--- config.mk ---
export PLATFORM = ihp-sg13g2
export DESIGN_NAME = mem_port_arbiter
export DESIGN_NICKNAME = d
export VERILOG_FILES = /design/src/rtl/mem_port_arbiter_pkg.sv /design/src/rtl/mem_port_arbiter_chk.sv /design/src/rtl/mem_port_arbiter_rr_picker.sv /design/src/rtl/mem_port_arbiter.sv
export SDC_FILE = /design/constraint.sdc
export NUM_CORES = 1
export LEC_CHECK = 0
export BUFFER_PORTS_ARGS = -buffer_cell sg13g2_buf_4
export CAP_MARGIN = 25
export CORE_UTILIZATION = 45
export DETAILED_ROUTE_END_ITERATION = 10
export MAX_ROUTING_LAYER = Metal4
export PLACE_DENSITY = 0.93
export SYNTH_ARGS = -nofsm -noshare
export SYNTH_HDL_FRONTEND = slang
export SYNTH_HIERARCHICAL = 1
export SYNTH_SLANG_ARGS = --single-unit
--- constraint.sdc ---
create_clock -name clk -period 1.8 [get_ports clk]
set_clock_uncertainty 0.15 [all_clocks]
set_input_delay 0.18 -clock clk [delete_from_list [all_inputs] [get_ports clk]]
set_output_delay 0.18 -clock clk [all_outputs]
set_load 0.02 [all_outputs]
--- src/rtl/mem_port_arbiter_pkg.sv ---
// Shared types and constants for the memory request arbiter.
package mem_port_arbiter_pkg;

  typedef enum logic [0:0] {
    IDLE = 1'b0,
    BUSY = 1'b1
  } arb_state_t;

  localparam int PORT_IFETCH = 0;
  localparam int PORT_DATA   = 1;

  // A single-port arbiter still carries a 1-bit grant index.
  function automatic int idx_width(input int n);
    return (n > 1) ? $clog2(n) : 1;
  endfunction

endpackage

--- src/rtl/mem_port_arbiter_chk.sv ---
// Protocol checks on the upstream request ports.
module mem_port_arbiter_chk #(
  parameter int NUM_PORTS = 2
) (
  input logic                 clk,
  input logic                 rst,
  input logic [NUM_PORTS-1:0] req_read,
  input logic [NUM_PORTS-1:0] req_write
);

  a_no_read_and_write: assert property (@(posedge clk) disable iff (rst)
    ((req_read & req_write) == '0));

endmodule

--- src/rtl/mem_port_arbiter_rr_picker.sv ---
// Combinational winner selection: round-robin from a pointer, or lowest index first.
module rr_picker
  import mem_port_arbiter_pkg::*;
#(
  parameter int NUM_PORTS = 2,
  parameter int IDX_W     = idx_width(NUM_PORTS)
) (
  input  logic [NUM_PORTS-1:0] i_req,
  input  logic [IDX_W-1:0]     i_rr_ptr,
  input  logic                 i_mode,
  output logic                 o_valid,
  output logic [IDX_W-1:0]     o_idx
);

  // Scan from the far end so the nearest requester overwrites the result last.
  always_comb begin
    o_valid = |i_req;
    o_idx   = '0;
    if (i_mode) begin
      for (int i = NUM_PORTS - 1; i >= 0; i--) begin
        o_idx = i_req[i] ? IDX_W'(i) : o_idx;
      end
    end else begin
      for (int k = NUM_PORTS - 1; k >= 0; k--) begin
        o_idx = i_req[IDX_W'((int'(i_rr_ptr) + k) % NUM_PORTS)]
              ? IDX_W'((int'(i_rr_ptr) + k) % NUM_PORTS) : o_idx;
      end
    end
  end

endmodule

--- src/rtl/mem_port_arbiter.sv ---
// N-to-1 memory request arbiter; one downstream transaction outstanding at a time.
module mem_port_arbiter
  import mem_port_arbiter_pkg::*;
#(
  parameter int NUM_PORTS     = 2,
  parameter int ADDR_WIDTH    = 32,
  parameter int DATA_WIDTH    = 32,
  parameter int MASK_WIDTH    = DATA_WIDTH / 8,
  parameter int PRIORITY_MODE = 0
) (
  input  logic                             clk,
  input  logic                             rst,
  input  logic [NUM_PORTS-1:0]             req_read,
  input  logic [NUM_PORTS-1:0]             req_write,
  input  logic [NUM_PORTS*MASK_WIDTH-1:0]  req_wmask,
  input  logic [NUM_PORTS*ADDR_WIDTH-1:0]  req_address,
  input  logic [NUM_PORTS*DATA_WIDTH-1:0]  req_wdata,
  output logic [NUM_PORTS-1:0]             resp,
  output logic [NUM_PORTS*DATA_WIDTH-1:0]  rdata,
  output logic                             mem_read,
  output logic                             mem_write,
  output logic [MASK_WIDTH-1:0]            mem_wmask,
  output logic [ADDR_WIDTH-1:0]            mem_address,
  output logic [DATA_WIDTH-1:0]            mem_wdata,
  input  logic                             mem_resp,
  input  logic [DATA_WIDTH-1:0]            mem_rdata
);

  localparam int IDX_W = idx_width(NUM_PORTS);

  arb_state_t             r_state;
  arb_state_t             w_next_state;
  logic [IDX_W-1:0]       r_grant;
  logic [IDX_W-1:0]       r_rr_ptr;
  logic [IDX_W-1:0]       w_ptr_next;
  logic [IDX_W-1:0]       w_win_idx;
  logic                   w_win_valid;
  logic [NUM_PORTS-1:0]   w_req;
  logic                   w_done;
  logic                   r_mem_read;
  logic                   r_mem_write;
  logic [MASK_WIDTH-1:0]  r_mem_wmask;
  logic [ADDR_WIDTH-1:0]  r_mem_address;
  logic [DATA_WIDTH-1:0]  r_mem_wdata;

  assign w_req      = req_read | req_write;
  assign w_done     = (r_state == BUSY) && mem_resp;
  assign w_ptr_next = (int'(r_grant) == NUM_PORTS - 1) ? '0 : r_grant + 1'b1;

  assign mem_read    = r_mem_read;
  assign mem_write   = r_mem_write;
  assign mem_wmask   = r_mem_wmask;
  assign mem_address = r_mem_address;
  assign mem_wdata   = r_mem_wdata;

  rr_picker #(
    .NUM_PORTS (NUM_PORTS),
    .IDX_W     (IDX_W)
  ) u_picker (
    .i_req    (w_req),
    .i_rr_ptr (r_rr_ptr),
    .i_mode   (PRIORITY_MODE != 0),
    .o_valid  (w_win_valid),
    .o_idx    (w_win_idx)
  );

  mem_port_arbiter_chk #(
    .NUM_PORTS (NUM_PORTS)
  ) u_chk (
    .clk       (clk),
    .rst       (rst),
    .req_read  (req_read),
    .req_write (req_write)
  );

  always_ff @(posedge clk) begin
    if (rst) r_state <= IDLE;
    else     r_state <= w_next_state;
  end

  always_comb begin
    w_next_state = r_state;
    case (r_state)
      IDLE:    w_next_state = w_win_valid ? BUSY : IDLE;
      BUSY:    w_next_state = mem_resp ? IDLE : BUSY;
      default: w_next_state = IDLE;
    endcase
  end

  // A simultaneous read+write request is forwarded as a write.
  always_ff @(posedge clk) begin
    if (rst) begin
      r_grant       <= '0;
      r_rr_ptr      <= '0;
      r_mem_read    <= 1'b0;
      r_mem_write   <= 1'b0;
      r_mem_wmask   <= '0;
      r_mem_address <= '0;
      r_mem_wdata   <= '0;
    end else if ((r_state == IDLE) && w_win_valid) begin
      r_grant       <= w_win_idx;
      r_mem_write   <= req_write[w_win_idx];
      r_mem_read    <= req_read[w_win_idx] & ~req_write[w_win_idx];
      r_mem_wmask   <= req_wmask[int'(w_win_idx)*MASK_WIDTH +: MASK_WIDTH];
      r_mem_address <= req_address[int'(w_win_idx)*ADDR_WIDTH +: ADDR_WIDTH];
      r_mem_wdata   <= req_wdata[int'(w_win_idx)*DATA_WIDTH +: DATA_WIDTH];
    end else if (w_done) begin
      r_mem_read    <= 1'b0;
      r_mem_write   <= 1'b0;
      r_rr_ptr      <= w_ptr_next;
    end
  end

  always_comb begin
    resp  = '0;
    rdata = '0;
    if (w_done) begin
      resp[r_grant]                                = 1'b1;
      rdata[int'(r_grant)*DATA_WIDTH +: DATA_WIDTH] = mem_rdata;
    end else begin
      resp  = '0;
      rdata = '0;
    end
  end

endmodule

--- ihp-sg13g2_excerpts/config.mk ---
# From ihp-sg13g2/config.mk (excerpt)
# A value set with ?= is a default, which the design's own settings replace.
export DONT_USE_CELLS += \
sg13g2_lgcp_1 \
sg13g2_sighold \
sg13g2_slgcp_1 \
sg13g2_dfrbp_2
export IO_PLACER_V ?= Metal2
export IO_PLACER_H ?= Metal3
export MIN_ROUTING_LAYER    ?= Metal2
export MAX_ROUTING_LAYER    ?= Metal5
--- ihp-sg13g2_excerpts/tech.lef ---
# From ihp-sg13g2/lef/sg13g2_tech.lef (excerpt)
LAYER Metal1
  TYPE ROUTING ;
  DIRECTION HORIZONTAL ;
  PITCH 0.42 ;
  WIDTH 0.16 ;
END Metal1
LAYER Metal2
  TYPE ROUTING ;
  DIRECTION VERTICAL ;
  PITCH 0.48 ;
  WIDTH 0.20 ;
END Metal2
LAYER Metal3
  TYPE ROUTING ;
  DIRECTION HORIZONTAL ;
  PITCH 0.42 ;
  WIDTH 0.20 ;
END Metal3
LAYER Metal4
  TYPE ROUTING ;
  DIRECTION VERTICAL ;
  PITCH 0.48 ;
  WIDTH 0.20 ;
END Metal4
LAYER Metal5
  TYPE ROUTING ;
  DIRECTION HORIZONTAL ;
  PITCH 0.42 ;
  WIDTH 0.20 ;
END Metal5
# From ihp-sg13g2/lef/sg13g2_stdcell.lef (excerpt)
SITE CoreSite
  CLASS CORE ;
  SIZE 0.48 BY 3.78 ;
END CoreSite
--- ihp-sg13g2_excerpts/setRC.tcl ---
# From ihp-sg13g2/setRC.tcl (excerpt)
# Resistance in kohm and capacitance in pF, per um of wire. Final timing uses extracted values instead.
set_layer_rc -layer Metal2 -resistance 2.53519E-03 -capacitance 1.69121E-04
set_layer_rc -layer Metal3 -resistance 1.54329E-03 -capacitance 1.82832E-04
set_layer_rc -layer Metal4 -resistance 6.31424E-04 -capacitance 1.66454E-04
set_layer_rc -layer Metal5 -resistance 6.84051E-04 -capacitance 8.57431E-05
set_wire_rc -signal -resistance 2.07259E-03 -capacitance 1.73072E-04
set_wire_rc -clock -resistance 2.48603E-03 -capacitance 1.44812E-04
--- ihp-sg13g2_excerpts/cells.lib ---
/* Parts of the Liberty data used for synthesis and timing (excerpt, values as in the source).
   Cells: for some kinds of gate, the type with the most total area after synthesis of run 1. It
   also covers part of the worst setup path after synthesis of run 1. Delay tables are given for
   some arcs of that path. The other tables are samples, cut to their first index points. Everything
   else is left out. */
/* ihp-sg13g2/lib/sg13g2_stdcell_typ_1p20V_25C.lib */
library (sg13g2_stdcell_typ_1p20V_25C) {
  delay_model : table_lookup;
  capacitive_load_unit (1,pf);
  leakage_power_unit : "1pW";
  time_unit : "1ns";
  voltage_unit : "1V";
  nom_temperature : 25;
  nom_voltage : 1.2;
  operating_conditions (sg13g2_stdcell_typ_1p20V_25C) {
    process : 1;
    temperature : 25;
    voltage : 1.2;
  }
  power_lut_template (POWER_7x7ds1) {
    variable_1 : input_transition_time;
    variable_2 : total_output_net_capacitance;
  }
  lu_table_template (TIMING_DELAY_7x7ds1) {
    variable_1 : input_net_transition;
    variable_2 : total_output_net_capacitance;
  }
  power_lut_template (passive_POWER_7x1ds1) {
    variable_1 : input_transition_time;
  }
  cell (sg13g2_and2_1) {
    area : 9.072;
    cell_leakage_power : 137.61;
    pin (X) {
      direction : "output";
      function : "(A*B)";
    }
    pin (A) {
      direction : "input";
      capacitance : 0.00254256;
    }
    pin (B) {
      direction : "input";
      capacitance : 0.00253612;
    }
  }
  cell (sg13g2_buf_8) {
    area : 23.5872;
    pin (X) {
      direction : "output";
      function : "A";
      timing () {
        related_pin : "A";
        timing_sense : positive_unate;
        timing_type : combinational;
        cell_rise (TIMING_DELAY_7x7ds1) {
          index_1 ("0.0186, 0.0966, 0.174, 0.3294, 0.6408, 1.263, 2.5074");
          index_2 ("0.001, 0.1872, 0.312, 0.5184, 0.864, 1.44, 2.4");
          values ( \
            "0.0558704, 0.128711, 0.172578, 0.244419, 0.365035, 0.565099, 0.898737", \
            "0.0936785, 0.167695, 0.211413, 0.283443, 0.403843, 0.604508, 0.938082", \
            "0.118276, 0.194256, 0.23788, 0.309986, 0.430223, 0.630608, 0.964049", \
            "0.153844, 0.234287, 0.277558, 0.348997, 0.468887, 0.668695, 1.00243", \
            "0.202884, 0.292883, 0.335451, 0.406911, 0.526009, 0.725633, 1.05896", \
            "0.269509, 0.377137, 0.419155, 0.489546, 0.608051, 0.806617, 1.13888", \
            "0.359444, 0.487487, 0.536873, 0.606497, 0.725066, 0.923544, 1.25452" \
          );
        }
      }
    }
    pin (A) {
      direction : "input";
      capacitance : 0.00856578;
    }
  }
  cell (sg13g2_dfrbpq_1) {
    area : 48.9888;
    cell_leakage_power : 510.516;
    pin (Q) {
      direction : "output";
      function : "IQ";
    }
    pin (CLK) {
      direction : "input";
      capacitance : 0.00276968;
      internal_power () {
        rise_power (passive_POWER_7x1ds1) {
          index_1 ("0.0186, 0.0966, 0.174");
          values ( \
            "0.0110468, 0.0106605, 0.0106869" \
          );
        }
      }
    }
    pin (D) {
      direction : "input";
      capacitance : 0.00141962;
    }
    pin (RESET_B) {
      direction : "input";
      capacitance : 0.00508666;
    }
    ff (IQ,IQN) {
      clear : "RESET_B'";
      clocked_on : "CLK";
      next_state : "D";
    }
  }
  cell (sg13g2_mux2_1) {
    area : 18.144;
    cell_leakage_power : 246.339;
    pin (X) {
      direction : "output";
      function : "(!S*A0)+(S*A1)";
      internal_power () {
        related_pin : "S";
        rise_power (POWER_7x7ds1) {
          index_1 ("0.0186, 0.0966, 0.174");
          index_2 ("0.001, 0.0234");
          values ( \
            "0.00907677, 0.00945737", \
            "0.00898543, 0.00934673", \
            "0.00895423, 0.00924473" \
          );
        }
      }
    }
    pin (A0) {
      direction : "input";
      capacitance : 0.00278055;
    }
    pin (A1) {
      direction : "input";
      capacitance : 0.00288461;
    }
    pin (S) {
      direction : "input";
      capacitance : 0.00505031;
    }
  }
  cell (sg13g2_nand2_1) {
    area : 7.2576;
    pin (Y) {
      direction : "output";
      function : "!(A*B)";
      timing () {
        related_pin : "A";
        timing_sense : negative_unate;
        timing_type : combinational;
        cell_fall (TIMING_DELAY_7x7ds1) {
          index_1 ("0.0186, 0.0966, 0.174, 0.3294, 0.6408, 1.263, 2.5074");
          index_2 ("0.001, 0.0234, 0.039, 0.0648, 0.108, 0.18, 0.3");
          values ( \
            "0.0301493, 0.124142, 0.187883, 0.29313, 0.469409, 0.762919, 1.25192", \
            "0.0529312, 0.165599, 0.230177, 0.335584, 0.511926, 0.805905, 1.2946", \
            "0.0657727, 0.201198, 0.27019, 0.377409, 0.55381, 0.84744, 1.33675", \
            "0.083334, 0.257155, 0.338092, 0.455491, 0.636576, 0.930417, 1.41947", \
            "0.108238, 0.339725, 0.442995, 0.58445, 0.789091, 1.09727, 1.58804", \
            "0.142924, 0.458353, 0.594399, 0.778627, 1.03151, 1.38982, 1.91688", \
            "0.191579, 0.617376, 0.80621, 1.05328, 1.38733, 1.84044, 2.47157" \
          );
        }
      }
    }
    pin (A) {
      direction : "input";
      capacitance : 0.00288593;
    }
    pin (B) {
      direction : "input";
      capacitance : 0.00297812;
    }
  }
  cell (sg13g2_nor2_1) {
    area : 7.2576;
    cell_leakage_power : 82.9235;
    pin (Y) {
      direction : "output";
      function : "!(A+B)";
    }
    pin (A) {
      direction : "input";
      capacitance : 0.00304068;
    }
    pin (B) {
      direction : "input";
      capacitance : 0.00291906;
    }
  }
  cell (sg13g2_o21ai_1) {
    area : 9.072;
    pin (Y) {
      direction : "output";
      function : "!((A1+A2)*B1)";
      timing () {
        related_pin : "A2";
        timing_sense : negative_unate;
        timing_type : combinational;
        cell_rise (TIMING_DELAY_7x7ds1) {
          index_1 ("0.0186, 0.0966, 0.174, 0.3294, 0.6408, 1.263, 2.5074");
          index_2 ("0.001, 0.0234, 0.039, 0.0648, 0.108, 0.18, 0.3");
          values ( \
            "0.0584838, 0.216364, 0.323736, 0.501108, 0.797254, 1.29094, 2.11355", \
            "0.0878974, 0.251992, 0.359716, 0.537206, 0.834034, 1.32767, 2.1505", \
            "0.108542, 0.286795, 0.394957, 0.572486, 0.869307, 1.3633, 2.186", \
            "0.138326, 0.351492, 0.466028, 0.646014, 0.942668, 1.43697, 2.25916", \
            "0.182284, 0.454787, 0.590403, 0.787454, 1.09313, 1.58775, 2.4096", \
            "0.246029, 0.602823, 0.773941, 1.01491, 1.36082, 1.8818, 2.7062", \
            "0.341258, 0.812032, 1.03885, 1.34698, 1.78162, 2.39048, 3.28783" \
          );
        }
      }
    }
    pin (A1) {
      direction : "input";
      capacitance : 0.00337155;
    }
    pin (A2) {
      direction : "input";
      capacitance : 0.0033406;
    }
    pin (B1) {
      direction : "input";
      capacitance : 0.00320963;
    }
  }
}
* Cells and area after synthesis of run 1, for the excerpt's cell types
Instances and area:
- dfrbpq_1 | number 73, total area 3576.2 µm²
- mux2_1 | number 68, total area 1233.8 µm²
- nor2_1 | number 136, total area 987.0 µm²
- and2_1 | number 64, total area 580.6 µm²
- buf_8 | number 19, total area 448.2 µm²
- nand2_1 | number 5, total area 36.3 µm²
- o21ai_1 | number 2, total area 18.1 µm²
- types not in the excerpt (21) | number 111, total area 1114.0 µm²
- total | number 478, total area 7994.2 µm²

* Slew, load and delay along the worst setup path after synthesis of run 1
Ideal clock, no wire load.
Start of the path: path kind in2reg, input arrival 0.1800 ns
Arcs:
- or2_1 | arc A to X, edges rise to rise, slew at the input 0.0000 ns, fanout 3, load capacitance 0.0075 pF, arc delay 0.0667 ns
- nand2_1 | arc A to Y, edges rise to fall, slew at the input 0.0407 ns, fanout 1, load capacitance 0.0032 pF, arc delay 0.0461 ns
- o21ai_1 | arc A2 to Y, edges fall to rise, slew at the input 0.0347 ns, fanout 1, load capacitance 0.0087 pF, arc delay 0.1193 ns
- buf_8 | arc A to X, edges rise to rise, slew at the input 0.1228 ns, fanout 9, load capacitance 0.0683 pF, arc delay 0.1290 ns
- buf_8 | arc A to X, edges rise to rise, slew at the input 0.0507 ns, fanout 10, load capacitance 0.0510 pF, arc delay 0.0911 ns
- mux2_1 | arc S to X, edges rise to fall, slew at the input 0.0398 ns, fanout 1, load capacitance 0.0028 pF, arc delay 0.1531 ns
- nor2_1 | arc B to Y, edges fall to rise, slew at the input 0.0344 ns, fanout 1, load capacitance 0.0030 pF, arc delay 0.0520 ns
- nor3_1 | arc C to Y, edges rise to fall, slew at the input 0.0464 ns, fanout 1, load capacitance 0.0014 pF, arc delay 0.0334 ns
End of the path: arrival 0.8707 ns, data required time 1.5244 ns, setup slack 0.6537 ns

==> out/qor.txt, run 1 <==
Final WL = 33100 um
Mapped Cells = 478
Min Hold Slack = 13.6 ps
Worst path required time = 1860 ps
Worst setup path class = reg -> reg
VDD IR max = 6550 uV
Final Util = 89.2%
Root Buffer = buf_4
Std cell rows = 34
PortBufs = 310
Reg2Reg Depth = 9
Share of the synthesized area in the top cell type = 44.7%
Worst setup margin = 50.1 ps
Setup crit start kind = flip-flop
Setup TNS = 0 ps
Full die area = 28300 sq um
Avg WL per Cell = 32.2 um
First DRT Iteration DRCs = 386
Minimum clock period = 1750 ps
Finished Cell Area = 15200 sq um
HP Class = in -> reg
R2r endpoint = mem_wdata[21]
Slew Viols, Final = 0
Vias after detailed routing = 5670
Synth cell count leaders = nor2_1, dfrbpq_1, nor3_1, mux2_1, and2_1
Clock latency on the worst-skew pair = 330 ps
Hold path cells = 4
IO Count = 311
Synth Cell Area = 7990 sq um
Yosys reg bits = 73
Overflow after GRT = 0
Initial core utilization = 46.8%
Top fanout value on the critical path = 8
PwrDens = 318 nW/um^2
CTS tree = done
Ys Warns = 4
CP arrival = 1810 ps
Nets = 1198
Setup violators final = 0
N_diodes = 0
CP most frequent cell = buf_2
Most common cell in the synthesized netlist = nor2_1
# Taps = 0
Critical-path top delay cell = dlygate4sd3_1
Core area = 17100 sq um
Layout Area Growth over Synthesis = 90.7%
Vias per std cell = 5.52
Synth cell types = 28
Crit. End Element = flip-flop
Initial antenna violation count = 0
Lkg Pwr = 313 nW
DR DRC count = 0
Max-fanout violation count = 1
Placer congestion estimate = 0.763
Tot GR Track Use = 21.2%
First-pass GRT wire length = 46900 um
DRT Pass-1 Iters = 4
H-tree levels = 4
Max Root-Sink Buffers = 2
Post-synth top area cell = dfrbpq_1
Clk sinks = 73
Number of global-route vias before repair = 5530
Hpwl dp = 22600 um
CP top delay family = buffers and inverters
Max incr delay on CP = 400 ps
Fmax = 571 MHz
Cell total after placement = 878
Hold_sp = req_read[0]
Post-synth top flop = dfrbpq_1
Syn Area/Cell = 16.7 sq um
Fillcell total = 480
Status = finished, violations left
Pre-CTS WS = 163 ps
Synth area leaders = dfrbpq_1, mux2_1, nor2_1
Post-route ant nets = 0
Rel. slew slack = 92.1%
R2r startpoint = r_rr_ptr
Measured slew at the worst slew-check pin = 198 ps
Die Y-Extent = 168 um
TritonCTS buffer count = 17
CP cell instances = nand2_1 > o21ai_1 > buf_2 > buf_8 > buf_2 > mux2_1 > dlygate4sd3_1 > nor2_1 > nor3_1
Area after DPL = 12800 sq um
Share of post-route cells with drive strength above 1 = 34.1%
Worst-path clk slew = 30 ps
WHS Endpoint = mem_read
Final Hold Viols = 0
Power after layout = 4.85 mW
Seq/Total Area, Yosys = 44.7%
Final period utilization = 97.2%
Setup slack, reg-to-reg = 50 ps
Non-Filler Instances = 1028
Die width = 168 um
Largest net degree at the start of global routing = 17
CP bufs+invs = 4
Max Cap Viol = 0
Failing checks = max-fanout violations
## metal layers
metal | vias up | routed length (um) | global-route usage (%)
Metal1 | 2653 | - | -
Metal2 | 2697 | 17400 | 41.5
Metal3 | 320 | 13100 | 20.5
Metal4 | 0 | 2700 | 1.72
Metal5 | - | 0 | -
## timing repair
item | CTS | global route
gates resized for setup | 0 | 12
hold buffers | 119 | 2
setup buffers | 0 | 5
endpoints found under the hold margin | 61 | 1
endpoints found under the setup margin | 0 | 53
## state kept, by name (all words and copies together) (netlist names)
| signal | cells |
|---|---|
| mem_write | 1 |
| mem_wmask | 4 |
| r_grant | 1 |
| mem_address | 32 |
| mem_wdata | 32 |
| mem_read | 1 |
| r_state | 1 |
| r_rr_ptr | 1 |
## power breakdown
part,switching [mW],internal (mW),total [mW]
registers,0.0660,2.38,2.44
logic,0.528,0.730,1.26
clock network,0.467,0.681,1.15
## cell usage in the layout (no fill, tap or decap), drive strengths merged, types with 2 or more instances in the layout
cell | synthesis | final
mux2 | 69 | 69
nor2 | 137 | 137
buf | 39 | 388
dlygate4sd3 | 0 | 121
tiehi | 1 | 73
or2 | 3 | 3
a21oi | 3 | 3
nand2b | 3 | 3
nand2 | 6 | 6
nor3 | 69 | 69
tielo | 1 | 2
and2 | 64 | 64
inv | 1 | 8
and3 | 2 | 2
dfrbpq | 73 | 73
o21ai | 2 | 2
## worst min-delay path, cell delays in order
cell	delay [ps]
buf_4	60
mux2_2	130
nand2_1	40
o21ai_1	50
## how the worst max path moves through the flow
| stage | cells past startpoint | to | start |
|---|---|---|---|
| after CTS | 8 | mem_address[25] | r_rr_ptr |
| final | 9 | mem_wdata[21] | r_rr_ptr |
| after floorplan | 8 | mem_address[0] | req_read[0] |
| after global placement | 9 | mem_address[19] | req_read[0] |
| after detailed placement | 9 | mem_address[23] | req_read[0] |
| after global routing | 5 | rdata[49] | r_state |
## cell families (layout without fill, tap and decap cells)
group / after synthesis / in the layout / synth area share (%)
and+or+nand+nor: 288 / 288 / 29.8
other: 2 / 75 / 0.182
muxes: 69 / 69 / 15.7
DFF: 73 / 73 / 44.7
buffers and inverters: 40 / 517 / 8.92
AOI/OAI and AO/OA: 6 / 6 / 0.726
## cell type report
type | count | area (sq um) | area share (%)
timing repair buffer | 492 | 6990 | 45.9
inverter | 1 | 5.44 | 0.0357
multi-input combinational | 363 | 3700 | 24.3
clock inverter | 7 | 38.1 | 0.250
sequential | 73 | 3580 | 23.5
clock buffer | 17 | 392 | 2.57
tie | 75 | 544 | 3.57
No activity file was read; power rests on OpenSTA's default activity.
==> run 2: changes to the inputs <==
--- a/config.mk
+++ b/config.mk
@@ -5,12 +5,14 @@
 export SDC_FILE = /design/constraint.sdc
 export NUM_CORES = 1
 export LEC_CHECK = 0
+export ABC_AREA = 1
 export BUFFER_PORTS_ARGS = -buffer_cell sg13g2_buf_4
 export CAP_MARGIN = 25
+export CORE_ASPECT_RATIO = 1.4
 export CORE_UTILIZATION = 45
 export DETAILED_ROUTE_END_ITERATION = 10
 export MAX_ROUTING_LAYER = Metal4
-export PLACE_DENSITY = 0.93
+export PLACE_DENSITY = 0.91
 export SYNTH_ARGS = -nofsm -noshare
 export SYNTH_HDL_FRONTEND = slang
 export SYNTH_HIERARCHICAL = 1
==> run 2 against run 1 <==
The run still ends with max-fanout violations unresolved. Worst setup slack improved by 33 ps. Highest routed layer unchanged. Via count grew 7.2%. Largest cell class unchanged. Wire length grew 2.8%. Non-clock buffer count grew 36. Fmax up 1.9%. Clock-buffer cell count is the same. Combinational power grew 6%. Cell area up 8.8%. Global-route usage shrank 0.83 points. Flip-flop and latch count stayed put. Register-to-register slack better by 30 ps.
==> out/qor.txt, run 2 <==
Setup violators final = 0 (unchanged)
Initial antenna violation count = 0 (unchanged)
Measured slew at the worst slew-check pin = 290 ps (+91.8 ps)
Critical-path top delay cell = dlygate4sd3_1
Clk sinks = 73 (unchanged)
Slew Viols, Final = 0 (unchanged)
CP most frequent cell = a21oi_2
Post-synth top flop = dfrbpq_1
DR DRC count = 0 (unchanged)
Setup slack, reg-to-reg = 80 ps (+30 ps)
Clock power frac = 33.8% (+10 points)
Post-route ant nets = 0 (unchanged)
N_diodes = 0 (unchanged)
Syn Area/Cell = 16.9 sq um (+0.99%)
Worst path required time = 1810 ps (-50 ps)
H-tree levels = 4 (unchanged)
Max incr delay on CP = 390 ps (about the same)
Max Root-Sink Buffers = 2 (unchanged)
Placer congestion estimate = 0.726 (-4.8%)
DRT Pass-1 Iters = 5 (+1)
Hold_sp = mem_resp
Non-Filler Instances = 1106 (+7.6%)
Max-fanout violation count = 1 (unchanged)
Worst setup margin = 82.7 ps (+32.7 ps)
Final Util = 86.4% (-2.8 points)
Int Pwr = 4.42 mW (+17%)
Nets = 1276 (+6.5%)
# Taps = 0 (unchanged)
Synth Cell Area = 8870 sq um (+11%)
Psw = 1.26 mW (+19%)
CP arrival = 1730 ps (-80 ps)
Most common cell in the synthesized netlist = a21oi_2
Cell total after placement = 944 (+7.5%)
Status = finished, violations left
Number of global-route vias before repair = 6021 (+8.9%)
Most common cell after layout, fill and taps aside = buf_4
Rel. slew slack = 88.5% (-3.7 points)
Initial core utilization = 46.2% (-0.58 points)
Seq/Total Area, Yosys = 40.3% (-4.4 points)
Lkg Pwr = 385 nW (+23%)
RSZ-0062 raised after global routing = no
PwrDens = 343 nW/um^2 (+7.7%)
Crit. End Element = flip-flop
Vias after detailed routing = 6080 (+7.2%)
VDD IR max = 10800 uV (+65%)
PortBufs = 310 (unchanged)
Vias per std cell = 5.50 (-0.33%)
Finished Cell Area = 16600 sq um (+8.8%)
Overflow after GRT = 0 (unchanged)
WHS Endpoint = r_state
Synth cell types = 22 (-21%)
Final Hold Viols = 0 (unchanged)
Fmax = 582 MHz (+1.9%)
First-pass GRT wire length = 49100 um (+4.8%)
Power after layout = 5.69 mW (+17%)
Area after DPL = 13500 sq um (+6.2%)
Post-synth top area cell = dfrbpq_1
Max Cap Viol = 0 (unchanged)
Top fanout value on the critical path = 7 (-1)
Sw Ratio = 22.2% (+0.32 points)
R2r startpoint = r_rr_ptr
Die width = 154 um (-8.7%)
Avg WL per Cell = 30.8 um (-4.4%)
Final WL = 34100 um (+2.8%)
CP bufs+invs = 4 (unchanged)
Setup TNS = 0 ps (unchanged)
Largest net degree at the start of global routing = 17 (unchanged)
Gate power share = 23.3% (-2.6 points)
Seq pwr share = 42.9% (-7.5 points)
Setup crit start kind = flip-flop
First DRT Iteration DRCs = 509 (+32%)
Failing checks = max-fanout violations
Min Hold Slack = 13.4 ps (-0.276 ps)
Die Y-Extent = 201 um (+19%)
TritonCTS buffer count = 17 (unchanged)
Full die area = 30900 sq um (+9.1%)
Synth cell count leaders = a21oi_2, nand2_1, dfrbpq_1, o21ai_1, nor2_2
Hold path cells = 4 (unchanged)
Hpwl dp = 22300 um (-1.6%)
Share of the synthesized area in the top cell type = 40.3% (-4.4 points)
Root Buffer = buf_8
Worst-path clk slew = 30 ps (about the same)
Ys Warns = 4 (unchanged)
Yosys reg bits = 73 (unchanged)
CP cell instances = nand3_1 > nand2_2 > inv_4 > buf_2 > buf_1 > a21oi_2 > a21oi_2 > dlygate4sd3_1
Reg2Reg Depth = 8 (-1)
Worst setup path class = reg -> reg
Pre-CTS WS = 156 ps (-6.98 ps)
CP top delay family = buffers and inverters
Clock latency on the worst-skew pair = 290 ps (-40 ps)
CTS tree = done
HP Class = in -> reg
Std cell rows = 43 (+26%)
IO Count = 311 (unchanged)
Core area = 19200 sq um (+12%)
Share of post-route cells with drive strength above 1 = 49.8% (+16 points)
Mapped Cells = 525 (+9.8%)
Tot GR Track Use = 20.4% (-0.83 points)
Minimum clock period = 1720 ps (-32.7 ps)
Synth area leaders = dfrbpq_1, a21oi_2, nor2_2
Highest-count cells in the layout ignoring fill and taps = buf_4, dlygate4sd3_1, a21oi_2, nand2_1
Layout Area Growth over Synthesis = 87.1%
Final period utilization = 95.4% (-1.8 points)
R2r endpoint = mem_address[28]
run 2: cell count changes in the layout (fill, tap and decap cells not counted), moves of 16 or more:
cell	delta
a21oi_2	+136
and2_1	-64
buf_1	+19
buf_16	+16
buf_8	-16
dlygate4sd3_1	+16
inv_1	+35
mux2_1	-68
nand2_1	+70
nor2_1	-130
nor2_2	+59
nor3_1	-67
o21ai_1	+67
run 2: cell families (layout without fill, tap and decap cells):
family / Yosys count / after routing / synth area share [%]
compound gates: 209 / 209 / 29.7
buf+inv: 86 / 594 / 14.3
flops: 73 / 73 / 40.3
other cells: 2 / 75 / 0.164
simple gates: 155 / 155 / 15.5
run 2: power by group through the flow:
stage	sequential (mW)	combinational, mW	clock [mW]
after floorplan	2.51	0.483	0
after global placement	2.44	0.992	0
after detailed placement	2.44	1.01	0
after CTS	2.43	1.26	1.92
after global routing	2.45	1.40	1.99
final	2.44	1.33	1.92
run 2: worst max path at each step:
stage,from,endpoint,slack (ps),cells past startpoint
after floorplan,req_write[0],mem_wdata[10],660,10
final,r_rr_ptr,mem_address[28],80,8
after detailed placement,req_write[0],mem_address[7],160,11
after global placement,req_write[0],mem_address[6],250,11
after CTS,r_rr_ptr,mem_wdata[27],20,7
after global routing,r_rr_ptr,mem_wdata[17],10,7
run 2: per-layer routing:
layer | track usage, % | up-vias | wire [um]
Metal1 | - | 2884 | -
Metal2 | 40.6 | 2882 | 18200
Metal3 | 19.1 | 314 | 13200
Metal4 | 1.86 | 0 | 2660
Metal5 | - | - | 0
run 2: cell type report:
type / count / area, sq um
timing repair buffer: 528 / 7380
fill: 584 / 2600
clock buffer: 17 / 749
inverter: 42 / 285
sequential: 73 / 3580
multi-input combinational: 364 / 4010
clock inverter: 7 / 38.1
tie: 75 / 544
run 2: worst min-delay path: stages:
cell and delay, ps:
buf_4 70, nand2_2 100, inv_4 40, nor3_1 30
run 2: repair_timing:
item,in CTS,in global routing
resized for setup,0,3
setup buffers,0,1
setup endpoints to repair,0,57
hold buffers,137,0
endpoints found under the hold margin,72,0
